==> config.mk <==
export PLATFORM = asap7
export DESIGN_NAME = fifo_avalon_st
export DESIGN_NICKNAME = d
export VERILOG_FILES = /design/src/rtl/fifo_avalon_st.sv
export SDC_FILE = /design/constraint.sdc
export NUM_CORES = 1
export LEC_CHECK = 0
export BUFFER_PORTS_ARGS = -buffer_cell BUFx4_ASAP7_75t_R
export CORE_ASPECT_RATIO = 2
export CORE_MARGIN = 1.2
export CORE_UTILIZATION = 55
export CORNER = BC
export DETAILED_ROUTE_END_ITERATION = 10
export PLACE_DENSITY = 0.84
export RECOVER_POWER = 100
export SYNTH_ARGS = -nofsm -noshare
export SYNTH_HDL_FRONTEND = slang
export SYNTH_SLANG_ARGS = --single-unit
==> constraint.sdc <==
# times in ps, capacitances in fF
create_clock -name clk_i -period 520 [get_ports clk_i]
set_input_delay 130 -clock clk_i [delete_from_list [all_inputs] [get_ports clk_i]]
set_output_delay 130 -clock clk_i [all_outputs]
set_load 10 [all_outputs]
==> src/rtl/fifo_avalon_st.sv <==
// Avalon-ST show-ahead FIFO with packet framing, fill level, threshold flags and sticky framing-error flag.
// Latency: a word written into an empty FIFO at edge N is presented on src_* after edge N+1; reads then stream one per cycle.
// Backpressure: snk_ready_o is a pure function of the registered fill level (low when DEPTH words are held or in reset).
module fifo_avalon_st #(
  parameter int DATABITS_PER_SYMBOL = 8,
  parameter int SYMBOLS_PER_BEAT    = 4,
  parameter int EMPTY_WIDTH         = 2,
  parameter int AWIDTH              = 4,
  parameter int ALMOST_FULL_LVL     = 12,
  parameter int ALMOST_EMPTY_LVL    = 2
) (
  input  logic                                          clk_i,
  input  logic                                          rst_n_i,
  input  logic [DATABITS_PER_SYMBOL*SYMBOLS_PER_BEAT-1:0] snk_data_i,
  input  logic                                          snk_valid_i,
  output logic                                          snk_ready_o,
  input  logic                                          snk_sop_i,
  input  logic                                          snk_eop_i,
  input  logic [EMPTY_WIDTH-1:0]                        snk_empty_i,
  output logic [DATABITS_PER_SYMBOL*SYMBOLS_PER_BEAT-1:0] src_data_o,
  output logic                                          src_valid_o,
  input  logic                                          src_ready_i,
  output logic                                          src_sop_o,
  output logic                                          src_eop_o,
  output logic [EMPTY_WIDTH-1:0]                        src_empty_o,
  output logic [AWIDTH:0]                               usedw_o,
  output logic                                          almost_full_o,
  output logic                                          almost_empty_o,
  output logic                                          frame_err_o
);

  localparam int WIDTH   = DATABITS_PER_SYMBOL * SYMBOLS_PER_BEAT;
  localparam int DEPTH   = 1 << AWIDTH;
  localparam int ENTRY_W = WIDTH + EMPTY_WIDTH + 2;
  localparam logic [AWIDTH:0] DEPTH_LVL = {1'b1, {AWIDTH{1'b0}}};
  localparam logic [AWIDTH:0] AF_LVL    = (AWIDTH+1)'(ALMOST_FULL_LVL);
  localparam logic [AWIDTH:0] AE_LVL    = (AWIDTH+1)'(ALMOST_EMPTY_LVL);

  typedef enum logic {
    S_IDLE   = 1'b0,
    S_IN_PKT = 1'b1
  } frame_state_e;

  // Storage array; the output register holds one more word on top of it.
  logic [ENTRY_W-1:0] mem_q [DEPTH];

  logic [AWIDTH:0]    wr_ptr_q, wr_ptr_d;
  logic [AWIDTH:0]    rd_ptr_q, rd_ptr_d;
  logic [AWIDTH:0]    usedw_q, usedw_d;
  logic               src_valid_q;
  logic [ENTRY_W-1:0] src_entry_q;
  frame_state_e       state_q;
  logic               frame_err_q;

  logic               snk_xfer;
  logic               src_xfer;
  logic               mem_empty;
  logic               out_load;
  logic [ENTRY_W-1:0] snk_entry;

  assign snk_ready_o = rst_n_i && (usedw_q < DEPTH_LVL);
  assign snk_xfer    = snk_valid_i && snk_ready_o;
  assign src_xfer    = src_valid_q && src_ready_i;
  assign mem_empty   = (wr_ptr_q == rd_ptr_q);
  // Refill the output register whenever it is empty or being consumed this cycle.
  assign out_load    = !mem_empty && (!src_valid_q || src_ready_i);
  // Empty symbols are meaningful only on EOP beats; store zero otherwise.
  assign snk_entry   = {snk_sop_i, snk_eop_i,
                        (snk_eop_i ? snk_empty_i : {EMPTY_WIDTH{1'b0}}), snk_data_i};

  // Next-state for pointers and fill level.
  always_comb begin
    wr_ptr_d = wr_ptr_q;
    rd_ptr_d = rd_ptr_q;
    usedw_d  = usedw_q;
    if (snk_xfer) wr_ptr_d = wr_ptr_q + 1'b1;
    if (out_load) rd_ptr_d = rd_ptr_q + 1'b1;
    case ({snk_xfer, src_xfer})
      2'b10:   usedw_d = usedw_q + 1'b1;
      2'b01:   usedw_d = usedw_q - 1'b1;
      default: usedw_d = usedw_q;
    endcase
  end

  // Pointer and fill-level registers.
  always_ff @(posedge clk_i) begin
    if (!rst_n_i) begin
      wr_ptr_q <= '0;
      rd_ptr_q <= '0;
      usedw_q  <= '0;
    end else begin
      wr_ptr_q <= wr_ptr_d;
      rd_ptr_q <= rd_ptr_d;
      usedw_q  <= usedw_d;
    end
  end

  // Storage write; contents need no reset since the pointers gate visibility.
  always_ff @(posedge clk_i) begin
    if (snk_xfer) mem_q[wr_ptr_q[AWIDTH-1:0]] <= snk_entry;
  end

  // Show-ahead output register: holds its word stable until accepted.
  always_ff @(posedge clk_i) begin
    if (!rst_n_i) begin
      src_valid_q <= 1'b0;
      src_entry_q <= '0;
    end else if (out_load) begin
      src_valid_q <= 1'b1;
      src_entry_q <= mem_q[rd_ptr_q[AWIDTH-1:0]];
    end else if (src_xfer) begin
      src_valid_q <= 1'b0;
    end
  end

  // Sink framing checker; advances only on accepted beats, error flag is sticky.
  always_ff @(posedge clk_i) begin
    if (!rst_n_i) begin
      state_q     <= S_IDLE;
      frame_err_q <= 1'b0;
    end else if (snk_xfer) begin
      case (state_q)
        S_IDLE: begin
          if (!snk_sop_i) frame_err_q <= 1'b1;
          else if (!snk_eop_i) state_q <= S_IN_PKT;
        end
        S_IN_PKT: begin
          if (snk_sop_i) frame_err_q <= 1'b1;
          if (snk_eop_i) state_q <= S_IDLE;
        end
        default: state_q <= S_IDLE;
      endcase
    end
  end

  assign src_valid_o    = src_valid_q;
  assign src_sop_o      = src_entry_q[ENTRY_W-1];
  assign src_eop_o      = src_entry_q[ENTRY_W-2];
  assign src_empty_o    = src_entry_q[WIDTH +: EMPTY_WIDTH];
  assign src_data_o     = src_entry_q[WIDTH-1:0];
  assign usedw_o        = usedw_q;
  assign almost_full_o  = (usedw_q >= AF_LVL);
  assign almost_empty_o = (usedw_q <= AE_LVL);
  assign frame_err_o    = frame_err_q;

endmodule

# [After elaboration in Yosys (flattened, before gate mapping)]
# Memory sizes are Yosys's and may differ from the RTL's. A register that Yosys moved wholly into a read port is not among the register bits.
# Index checks and enable logic that the tools add are counted.
[totals] regBits=18 ram_bits=576 inputBits=40 out_inout_bits=46 elab_cells=43 mem_count=1
[memory_table] memory="mem_q" words=16 width=36 read_ports=1 rd_ports_with_merged_regs=1 wr=1 line_no="45" text="logic [ENTRY_W-1:0] mem_q [DEPTH];"
[classes] add_sub_neg=4 magnitude_cmp=3 eq_ne=5 muxes=12 bitwise_logic=1 reduce_logical=11
[op_table] operator="$add A5 B1 Y5 const B" n=3
[op_table] operator="$pmux W5 S2" n=1
[op_table] operator="$mux W1" n=8
[op_table] operator="$eq A5 B5 Y1" n=1
[op_table] operator="$ge A5 B4 Y1 const B" n=1
[op_table] operator="$le A5 B2 Y1 const B" n=1
[op_table] operator="$lt A5 B5 Y1 const B" n=1
[op_table] operator="$sub A5 B1 Y5 const B" n=1
[op_table] operator="$logic_and A1 B1 Y1" n=4
[op_table] operator="$ne A2 B2 Y1 const B" n=2
[op_table] operator="$pmux W1 S2" n=2
[op_table] operator="$reduce_bool A2 Y1" n=2
[op_table] operator="$logic_not A1 Y1" n=3
[op_table] operator="$reduce_and A3 Y1" n=1
[op_table] operator="$eq A2 B1 Y1 const B" n=1
[op_table] operator="$eq A2 B2 Y1 const B" n=1
[op_table] operator="$mux W2" n=1
[op_table] operator="$logic_or A1 B1 Y1" n=1
[op_table] operator="$not A1 Y1" n=1

# [Logic depth before layout (Yosys ltp)]
# Gate-level depths: netlist of the first run.
[logic_depth] ltp_word=5 mapped_depth=9 ltp_nobuf=9

# [Least setup slack after synthesis of the first run]
# Ideal clock, no wire load.
[synth_timing] path_type="input-to-reg" startpoint="input port src_ready_i" endpoint="register usedw_q[3] (netlist: usedw_o[3])" setup_time_ps=15.0 t_arrival_ps=312.6 required_time_ps=505.0 path_slack_ps=192.4 path_stages=9 path_buffers=1 path_cell_list="BUFx2 > AND3x1 > FAx1 > INVx1 > FAx1 > AND4x1 > AO21x1 > XNOR2x2 > AND2x2"
[synth_between] elab_chain_cells=3 word_cells_on_any_way=5 classes_between="2 x eq/ne; 1 x mux; 2 x reduce/logical"
[synth_rtl] element="start, declared" line_no="22" text="input logic src_ready_i,"
[synth_rtl] element="$logic_and A1 B1 Y1 (*)" line_no="63" text="assign src_xfer = src_valid_q && src_ready_i;"
[synth_rtl] element="$eq A2 B1 Y1 or $eq A2 B2 Y1 (tied branches)" line_no="78" text="case ({snk_xfer, src_xfer})"
[synth_rtl] element="$pmux W5 S2 or $reduce_bool A2 Y1 (tied branches)"
[synth_rtl] element="end signal, assigned" line_no="94" text="usedw_q <= usedw_d;"
[synth_rtl] element="end, declared" line_no="49" text="logic [AWIDTH:0] usedw_q, usedw_d;"
# Every way passes the cells marked *; elsewhere a longest branch is shown, timed or not.
# A chain may end at the register's enable or synchronous reset.

# [Final worst setup path of the first run]
[layout_timing] startpoint="input port rst_n_i" endpoint="memory mem_q[7][27] (netlist name)"
[layout_between] elab_chain_cells=4
[layout_rtl] element="start, declared" line_no="13" text="input logic rst_n_i,"
[layout_rtl] element="$logic_and A1 B1 Y1" line_no="61" text="assign snk_ready_o = rst_n_i && (usedw_q < DEPTH_LVL);"
[layout_rtl] element="$logic_and A1 B1 Y1" line_no="62" text="assign snk_xfer = snk_valid_i && snk_ready_o;"
[layout_rtl] element="$mux W1" line_no="100" text="if (snk_xfer) mem_q[wr_ptr_q[AWIDTH-1:0]] <= snk_entry;"
[layout_rtl] element="$mux W1 (not written as such)" line_no="100"
[layout_rtl] element="end, declared" line_no="45"
# No other way between the ends.

==> impl_metrics.toml, run 1 <==
[die]
dieArea_um2 = 898.6
die_h_um = 41.21
io_pins = 86
rows = 143
start_util_pct = 55.50
coreArea_um2 = 746.4
die_w_um = 21.81

[setup_path]
critical-path-top-delay-family = "buffers and inverters"
crit_chain = "BUFx4, BUFx2, NAND3x1, OR4x1, NOR2x1, BUFx2, BUFx2, NOR2x1, AO21x1"
crit_required_ps = 588
worst-path-buf-inv = 4
cp_common_cell = "BUFx2"
critPathMaxFanout = 56
start_kind = "input port"
cp-end-kind = "register"
slowest_delay_ps = 62
worstPathArrival_ps = 503
critPathKind = "in2reg"
critPathSlowestCell = "BUFx2"

[sta]
worst_slack_ps = 85.27
skew_ps = 12.86
relSlewSlack_pct = 5.866
rsz0062_at_grt = "false"
setup_tns_ps = 0
slew_viol_final = 0
worst_slew_pin_slew_ps = 301.2
finalSetupViolCount = 0
hold_viol = 0
fmax_ghz = 2.300
finalCriticalPeriod_ps = 434.7
fin_crit_sh_pct = 83.60

[clock_tree]
cts_buffer_depth = 3
clkTransAtPathRegs_ps = 17
clock_sinks = 630
cts_buffers = 27
insertion_delay_ps = 82
cts-root-buf = "BUFx8"
postCtsSetupBuffers = 0
h-tree-depth = 1
cts_resized = 0
cts_tree = "done"
hold_buffers = 0

[detailed_routing]
first_pass_iters = 4
vias = 27238
routed_wl_um = 9031
viasPerCell = 8.063
postRouteAntennaNets = 0
drc = 0
wl_per_cell_um = 2.673
drt_iter0_drc = 626

[finish]
final_cell_area_um2 = 423.9
nets = 3114
nFillCells = 3761
antennaDiodeCount = 0
fin_cells = 3378
syn2layout_area_growth_pct = 2.341
drive_above_1_share_pct = 19.53

[placement]
dp.cells = 3329
gp_congestion = 0.5606
dpl_cell_area_um2 = 414.5
dpl_worst_slack_ps = 95.23
dp_hpwl_um = 5720
io_buffers = 85

[global_routing]
grt_max_degree = 76
grt_pass1_wl_um = 13560
grt_use_total_pct = 11.69
grt_overflow = 0
grt_pass1_vias = 24866

[pwr]
cellPowerDensity_nw_per_um2 = 12790
power.total_uw = 5422
total_leakage_power_uw = 0.2767
peakVddDrop_uv = 5594

[logic_synthesis]
synth_cells = 3195
yosys.area.top_type = "DFFHQNx1"
ys_top_cells_by_count = "AO21x1, DFFHQNx1, NOR2x1, NAND2x1, BUFx2"
synthFlopType = "DFFHQNx1"
synthTopCellsByArea = "DFFHQNx1, AO21x1, NOR2x1"
yosysWarnings = 1
syn-num-nets = 3237
syn_area_um2 = 414.2
synth.most_common_cell = "AO21x1"
syn_avg_cell_area_um2 = 0.1297
synth_cell_types = 35
synth_top_cell_area_share_pct = 44.35
async_reset_ff_share_pct = 0
yosysSeqAreaShare_pct = 44.35
ys_ff_latch = 630

[hold_path]
hold_class = "reg2reg"

[job]
drv_cap = 0

[status]
outcome = "completed"
cells by family (layout without fill, tap and decap cells):
kind of cell    Yosys count  count (layout)  synth area share (%)
buf+inv                 451             348                 7.286
flops                   630             630                 44.35
simple gates           1098            1098                 23.28
fa+ha+maj                 2               2               0.09855
xor+xnor                 14              14                0.5526
compound gates         1000            1000                 24.44
where the power goes:
group	switching [µW]	internal [µW]
registers	201	2240
logic	935	755
clock network	643	649
total	1780	3640
area by class of cell:
cell class	instances	area, µm²	share of cell area (%)
Tap cell	286	8.340	1.967
Inverter	159	6.998	1.651
Clock inverter	8	1.210	0.2855
Clock buffer	41	11.55	2.724
Sequential cell	630	183.8	43.35
Timing Repair Buffer	140	11.77	2.775
Multi-Input combinational cell	2114	200.3	47.25
worst paths after layout:
kind              cells after the start     startpoint               to  slack [ps]
setup / recovery                      9        rst_n_i     mem_q[7][27]          85
hold / removal                        2  mem_q[15][34]    mem_q[15][34]          46
setup reg to reg                      6    rd_ptr_q[1]  src_entry_q[13]          94
hold reg to reg                       2  mem_q[15][34]    mem_q[15][34]          46
registers in the layout (all words and copies together) (netlist names):
signal and flops:
state_q 1, src_valid_o 1, src_entry_q 36, rd_ptr_q 5, wr_ptr_q 5, frame_err_o 1
usedw_o 5, mem_q 576
placed cells by master, fill, tap and decap left out, types with 4 or more instances in the layout:
cell	instances
AO33x2	68
BUFx16f	24
AND4x1	4
NAND2x1	382
BUFx3	9
INVx1	157
AO21x1	651
NOR2x1	546
AND2x2	76
BUFx2	92
BUFx4	39
DFFHQNx1	627
BUFx12	5
BUFx24	4
OR3x1	54
OA21x2	128
BUFx6f	4
AOI221x1	24
XOR2x2	5
INVx3	4
AND3x1	27
OA211x2	109
OA31x2	13
XNOR2x2	6
worst register-to-register path, delay by kind of cell (launching register included):
| kind | cells | stage delay [ps] |
|---|---|---|
| AOI/OAI and AO/OA | 3 | 69 |
| buffers and inverters | 2 | 230 |
| DFF | 1 | 85 |
| and+or+nand+nor | 1 | 36 |
through the flow:
step | hold slack, ps | utilization (%)
3_3_place_gp | 45.12 | 55.53
6_report | 46.45 | 56.80
2_1_floorplan | 43.36 | -
5_1_grt | 48.82 | 56.80
4_1_cts | 46.26 | 57.24
3_5_place_dp | 45.82 | 55.53
per-layer routing:
metal | global-route usage (%) | wire length [µm] | part of all wire [%] | vias to the layer above
M3 | 28.10 | 5027 | 56 | 1641
M2 | 24.04 | 2924 | 32 | 15036
M5 | 2.199 | 225 | 2.5 | 2
M6 | 0 | 4 | 0.044 | 0
M1 | - | - | - | 10381
M7 | 0 | 0 | 0 | -
M4 | 1.456 | 848 | 9.4 | 178
(Power assumes the default switching activity.)
==> run 2, diff against run 1 <==
Settings changed: ABC_AREA set to 1.
Clock period 520 ps to 420 ps, I/O delays scaled along.
==> impl_metrics.toml, run 2 <==
[pwr]
total_leakage_power_uw = 0.2941
peakVddDrop_uv = 8402
netSwitchingFraction_pct = 37.46
p_switching_uw = 2595
p_clk_share_pct = 22.9
cellPowerDensity_nw_per_um2 = 15020
p_seq_share_pct = 39.8
power.internal_uw = 4331
p_comb_share_pct = 37.3

[logic_synthesis]
synthFlopType = "DFFHQNx1"
synth_cells = 3709
syn-num-nets = 3751
yosysWarnings = 1
yosys.area.top_type = "DFFHQNx1"
ys_ff_latch = 630
ys_top_cells_by_count = "DFFHQNx1, INVx1, NOR2x1, AO21x1, NAND2x1"
synth_top_cell_area_share_pct = 40.67
synth.most_common_cell = "DFFHQNx1"
synthTopCellsByArea = "DFFHQNx1, NOR2x1, AO21x1"
syn_area_um2 = 451.7
yosysSeqAreaShare_pct = 40.67
async_reset_ff_share_pct = 0
synth_cell_types = 29
syn_avg_cell_area_um2 = 0.1218

[detailed_routing]
drt_iter0_drc = 581
first_pass_iters = 4
routed_wl_um = 9489
vias = 29718
drc = 0
viasPerCell = 7.548
postRouteAntennaNets = 0
wl_per_cell_um = 2.410

[finish]
syn2layout_area_growth_pct = 2.101
antennaDiodeCount = 0
final_common_cell = "DFFHQNx1"
largest_reg_flops = 576
nets = 3659
drive_above_1_share_pct = 11.79
final_cell_area_um2 = 461.2
final_cell_mix = "DFFHQNx1, INVx1, NOR2x1"

[clock_tree]
clkTransAtPathRegs_ps = 16
cts_buffers = 28
cts_buffer_depth = 3
postCtsSetupBuffers = 0
cts_tree = "done"
insertion_delay_ps = 79
hold_buffers = 0
clock_sinks = 630
cts_resized = 0
h-tree-depth = 1
cts-root-buf = "BUFx8"

[placement]
gp_congestion = 0.5716
dpl_cell_area_um2 = 452.6
io_buffers = 85
dp_hpwl_um = 6000

[setup_path]
critPathKind = "reg2reg"
crit_chain = "NOR2x1, AND2x2, AND2x2, INVx1, BUFx2, NOR2x1, AO21x1"
critical-path-top-delay-family = "simple AND/OR/NAND/NOR gates"
start_kind = "register"
worstPathArrival_ps = 431
cp-startpoint = "wr_ptr_q[0]"
cp-end-kind = "register"
rr_startpoint = "wr_ptr_q[0]"
critPathSlowestCell = "AND2x2"
worst-path-buf-inv = 2
slowest_delay_ps = 68
regToRegSetupSlack_ps = 61
critPathMaxFanout = 35
crit_required_ps = 492

[sta]
finalCriticalPeriod_ps = 359.3
finalSetupViolCount = 0
setup_tns_ps = 0
fin_crit_sh_pct = 85.55
hold_viol = 0
relSlewSlack_pct = 21.22
fmax_ghz = 2.783
slew_viol_final = 0
skew_ps = 11.11
worst_slew_pin_slew_ps = 252.1
hold_slack_ps = 38.07
rsz0062_at_grt = "false"

[global_routing]
grt_use_total_pct = 11.51
grt_max_degree = 164
grt_pass1_wl_um = 14480
grt_pass1_vias = 27056
grt_overflow = 0

[hold_path]
hold_class = "reg2reg"
hp-start = "mem_q[7][32]"

[die]
io_pins = 86
dieArea_um2 = 972.9
rows = 149
coreArea_um2 = 812.5
start_util_pct = 55.60
die_h_um = 42.93
die_w_um = 22.66

[job]
drv_cap = 0

[status]
outcome = "completed"
==> run 2: cell count changes after synthesis, sizes merged, moves of 68 or more <==
| cell | before | now |
|---|---|---|
| AND2 | 76 | 6 |
| AO21 | 651 | 518 |
| AO33 | 68 | 0 |
| AOI21 | 3 | 267 |
| INV | 159 | 585 |
| OA21 | 128 | 196 |
| OA211 | 109 | 0 |
| OAI21 | 0 | 205 |
==> run 2: routing by layer <==
metal / vias up / GRT usage, % / part of all wire, % / wire, µm
M3: 1764 / 26.45 / 54 / 5128
M6: 0 / 0 / 0 / 0
M1: 11457 / - / - / -
M7: - / 0 / 0 / 0
M2: 16365 / 25.74 / 34 / 3219
M5: 0 / 1.518 / 1.5 / 143
M4: 132 / 1.358 / 11 / 998
==> run 2: through the flow <==
step / total power (µW) / cells / setup WS [ps] / utilization (%)
floorplan: 5094 / 3709 / 128.1 / -
global placement: 5449 / 3885 / 71.11 / 55.71
detailed placement: 5462 / 3885 / 70.80 / 55.71
CTS: 6970 / 3937 / 107.5 / 57.28
global route: 7076 / 3937 / 56.52 / 56.77
finish: 6926 / 3937 / 60.69 / 56.77
==> run 2: kinds of logic after synthesis <==
| kind of cell | after synthesis | synth area share [%] |
|---|---|---|
| buffers and inverters | 858 | 11.14 |
| XOR/XNOR | 10 | 0.3550 |
| AO/OA/AOI/OAI | 1232 | 28.13 |
| adder cells (fa/ha/maj) | 2 | 0.09037 |
| AND/OR/NAND/NOR | 977 | 19.62 |
| flip-flops | 630 | 40.67 |
==> run 2: final cells by class <==
type | count | area, µm²
Sequential cell | 630 | 183.8
Inverter | 585 | 25.69
Multi-Input combinational cell | 2221 | 216.7
Clock buffer | 44 | 11.63
Fill cell | 4273 | 351.3
Clock inverter | 8 | 1.137
Timing Repair Buffer | 151 | 13.62
Tap cell | 298 | 8.690
==> run 2: path summary, 6_finish.rpt <==
check	to	cells past startpoint
max	mem_q[15][32]	7
min	mem_q[7][32]	1
max reg2reg	mem_q[15][32]	7
min reg2reg	mem_q[7][32]	1
==> run 2: power by group through the flow <==
stage	Sequential, µW	Combinational, µW	Clock [µW]
final	2760	2580	1590
after global routing	2760	2670	1640
after CTS	2760	2620	1590
after detailed placement	2840	2620	0
after global placement	2840	2610	0
after floorplan	2810	2290	0
==> run 2: worst register-to-register path, stage delays in order, from the launching register on <==
cell and delay [ps]:
DFFHQNx1 55, NOR2x1 33, AND2x2 69, AND2x2 44, INVx1 42, BUFx2 61
NOR2x1 30, AO21x1 19
==> run 3, diff against run 2 <==
Settings changed: CORE_UTILIZATION 55 to 44, CTS_CLUSTER_SIZE set to 24, PLACE_DENSITY 0.84 to 0.72.
==> impl_metrics.toml, run 3 (same netlist as run 2, synthesis figures left out) <==
[placement]
dpl_cell_area_um2 = 454.7
dp_hpwl_um = 6616
io_buffers = 85
gp_congestion = 0.5614

[detailed_routing]
wl_m2_um = 3650
dr_wl_m3_um = 5593
drc = 0
wl_per_cell_um = 2.597
drt_iter0_drc = 510
first_pass_iters = 4
dr_wl_m4_um = 918
postRouteAntennaNets = 0
routed_wl_um = 10330
viasPerCell = 7.486
vias = 29788

[sta]
fin_crit_sh_pct = 86.24
setup_tns_ps = 0
fmax_ghz = 2.761
worst_slew_pin_slew_ps = 274.3
rsz0062_at_grt = "false"
finalSetupViolCount = 0
slew_viol_final = 0
hold_viol = 0
skew_ps = 8.220
finalCriticalPeriod_ps = 362.2
relSlewSlack_pct = 14.27

[setup_path]
critPathMaxFanout = 35
crit_required_ps = 479
critical-path-top-delay-family = "simple AND/OR/NAND/NOR gates"
cp_common_cell = "AND2x2"
worst-path-buf-inv = 2
critPathKind = "reg2reg"
slowest_delay_ps = 82
crit_chain = "NOR2x2, AND2x2, AND2x2, INVx1, BUFx6f, AO21x1"
critPathSlowestCell = "INVx1"
cp-end-kind = "register"
start_kind = "register"
worstPathArrival_ps = 421

[global_routing]
use_m4_pct = 1.588
grt_pass1_vias = 26989
grt_use_total_pct = 10.33
grt.busiest_layer = "M3"
grt_overflow = 0
grt_max_degree = 92
grtUsagem2_pct = 22.46
grtUsagem3_pct = 23.97
grt_pass1_wl_um = 15390

[finish]
final_cell_mix = "DFFHQNx1, INVx1, NOR2x1"
fin_util_pct = 45.70
drive_above_1_share_pct = 11.99
final_cell_area_um2 = 465.1
largest_reg_flops = 576
syn2layout_area_growth_pct = 2.953
antennaDiodeCount = 0
nets = 3674
final_common_cell = "DFFHQNx1"

[clock_tree]
clock_sinks = 630
hold_buffers = 0
cts_buffers = 30
postCtsSetupBuffers = 0
cts_buffer_depth = 3
h-tree-depth = 1
clkTransAtPathRegs_ps = 18
cts_tree = "done"
cts_resized = 0
insertion_delay_ps = 71
cts-root-buf = "BUFx16f"

[pwr]
peakVddDrop_uv = 7566
cellPowerDensity_nw_per_um2 = 15440
total_leakage_power_uw = 0.2977

[die]
io_pins = 86
rows = 167
start_util_pct = 44.38
coreArea_um2 = 1018
dieArea_um2 = 1195
die_w_um = 25.06
die_h_um = 47.71

[hold_path]
hold_class = "reg2reg"

[status]
outcome = "completed"

[job]
drv_cap = 0
==> run 3: through the flow <==
| step | hold slack [ps] | std cells | total power [µW] | setup WS [ps] |
|---|---|---|---|---|
| 2_1_floorplan | 36.51 | 3709 | 5094 | 128.1 |
| 3_3_place_gp | 38.04 | 3934 | 5481 | 72.83 |
| 3_5_place_dp | 39.34 | 3934 | 5493 | 70.02 |
| 4_1_cts | 39.62 | 3979 | 7238 | 107.6 |
| 5_1_grt | 40.82 | 3979 | 7350 | 49.88 |
| 6_report | 39.31 | 3979 | 7179 | 57.80 |
==> run 3: area by class of cell <==
class                           instances  area, µm²
Clock buffer                           44      14.52
Inverter                              585      25.69
Clock inverter                          1     0.3499
Tap cell                              334      9.739
Sequential cell                       630      183.8
Timing Repair Buffer                  164      14.20
Fill cell                            5245      552.7
Multi-Input combinational cell       2221      216.8
==> run 3: final timing paths <==
kind	startpoint	cells after the start	slack, ps	endpoint
worst min register to register	mem_q[7][32]	1	39	mem_q[7][32]
worst max register to register	wr_ptr_q[0]	6	58	mem_q[15][14]
worst min-delay path	mem_q[7][32]	1	39	mem_q[7][32]
worst max-delay path	wr_ptr_q[0]	6	58	mem_q[15][14]
==> run 3: layer usage <==
layer | vias to the layer above | share of wire [%]
M7 | - | 0
M6 | 0 | 0
M5 | 0 | 1.6
M4 | 126 | 8.9
M3 | 1472 | 54
M2 | 16712 | 35
M1 | 11478 | -
==> run 3: worst register-to-register path, stage delays in order, from the launching register on <==
cell and delay [ps]:
DFFHQNx1 58, NOR2x2 25, AND2x2 69, AND2x2 45, INVx1 82, BUFx6f 40, AO21x1 33
==> run 3: power breakdown <==
part	leakage [µW]	internal, µW	switching [µW]
clock network	0.0149	1030	782
registers	0.0988	2650	95.7
logic	0.184	898	1720
total	0.298	4580	2600
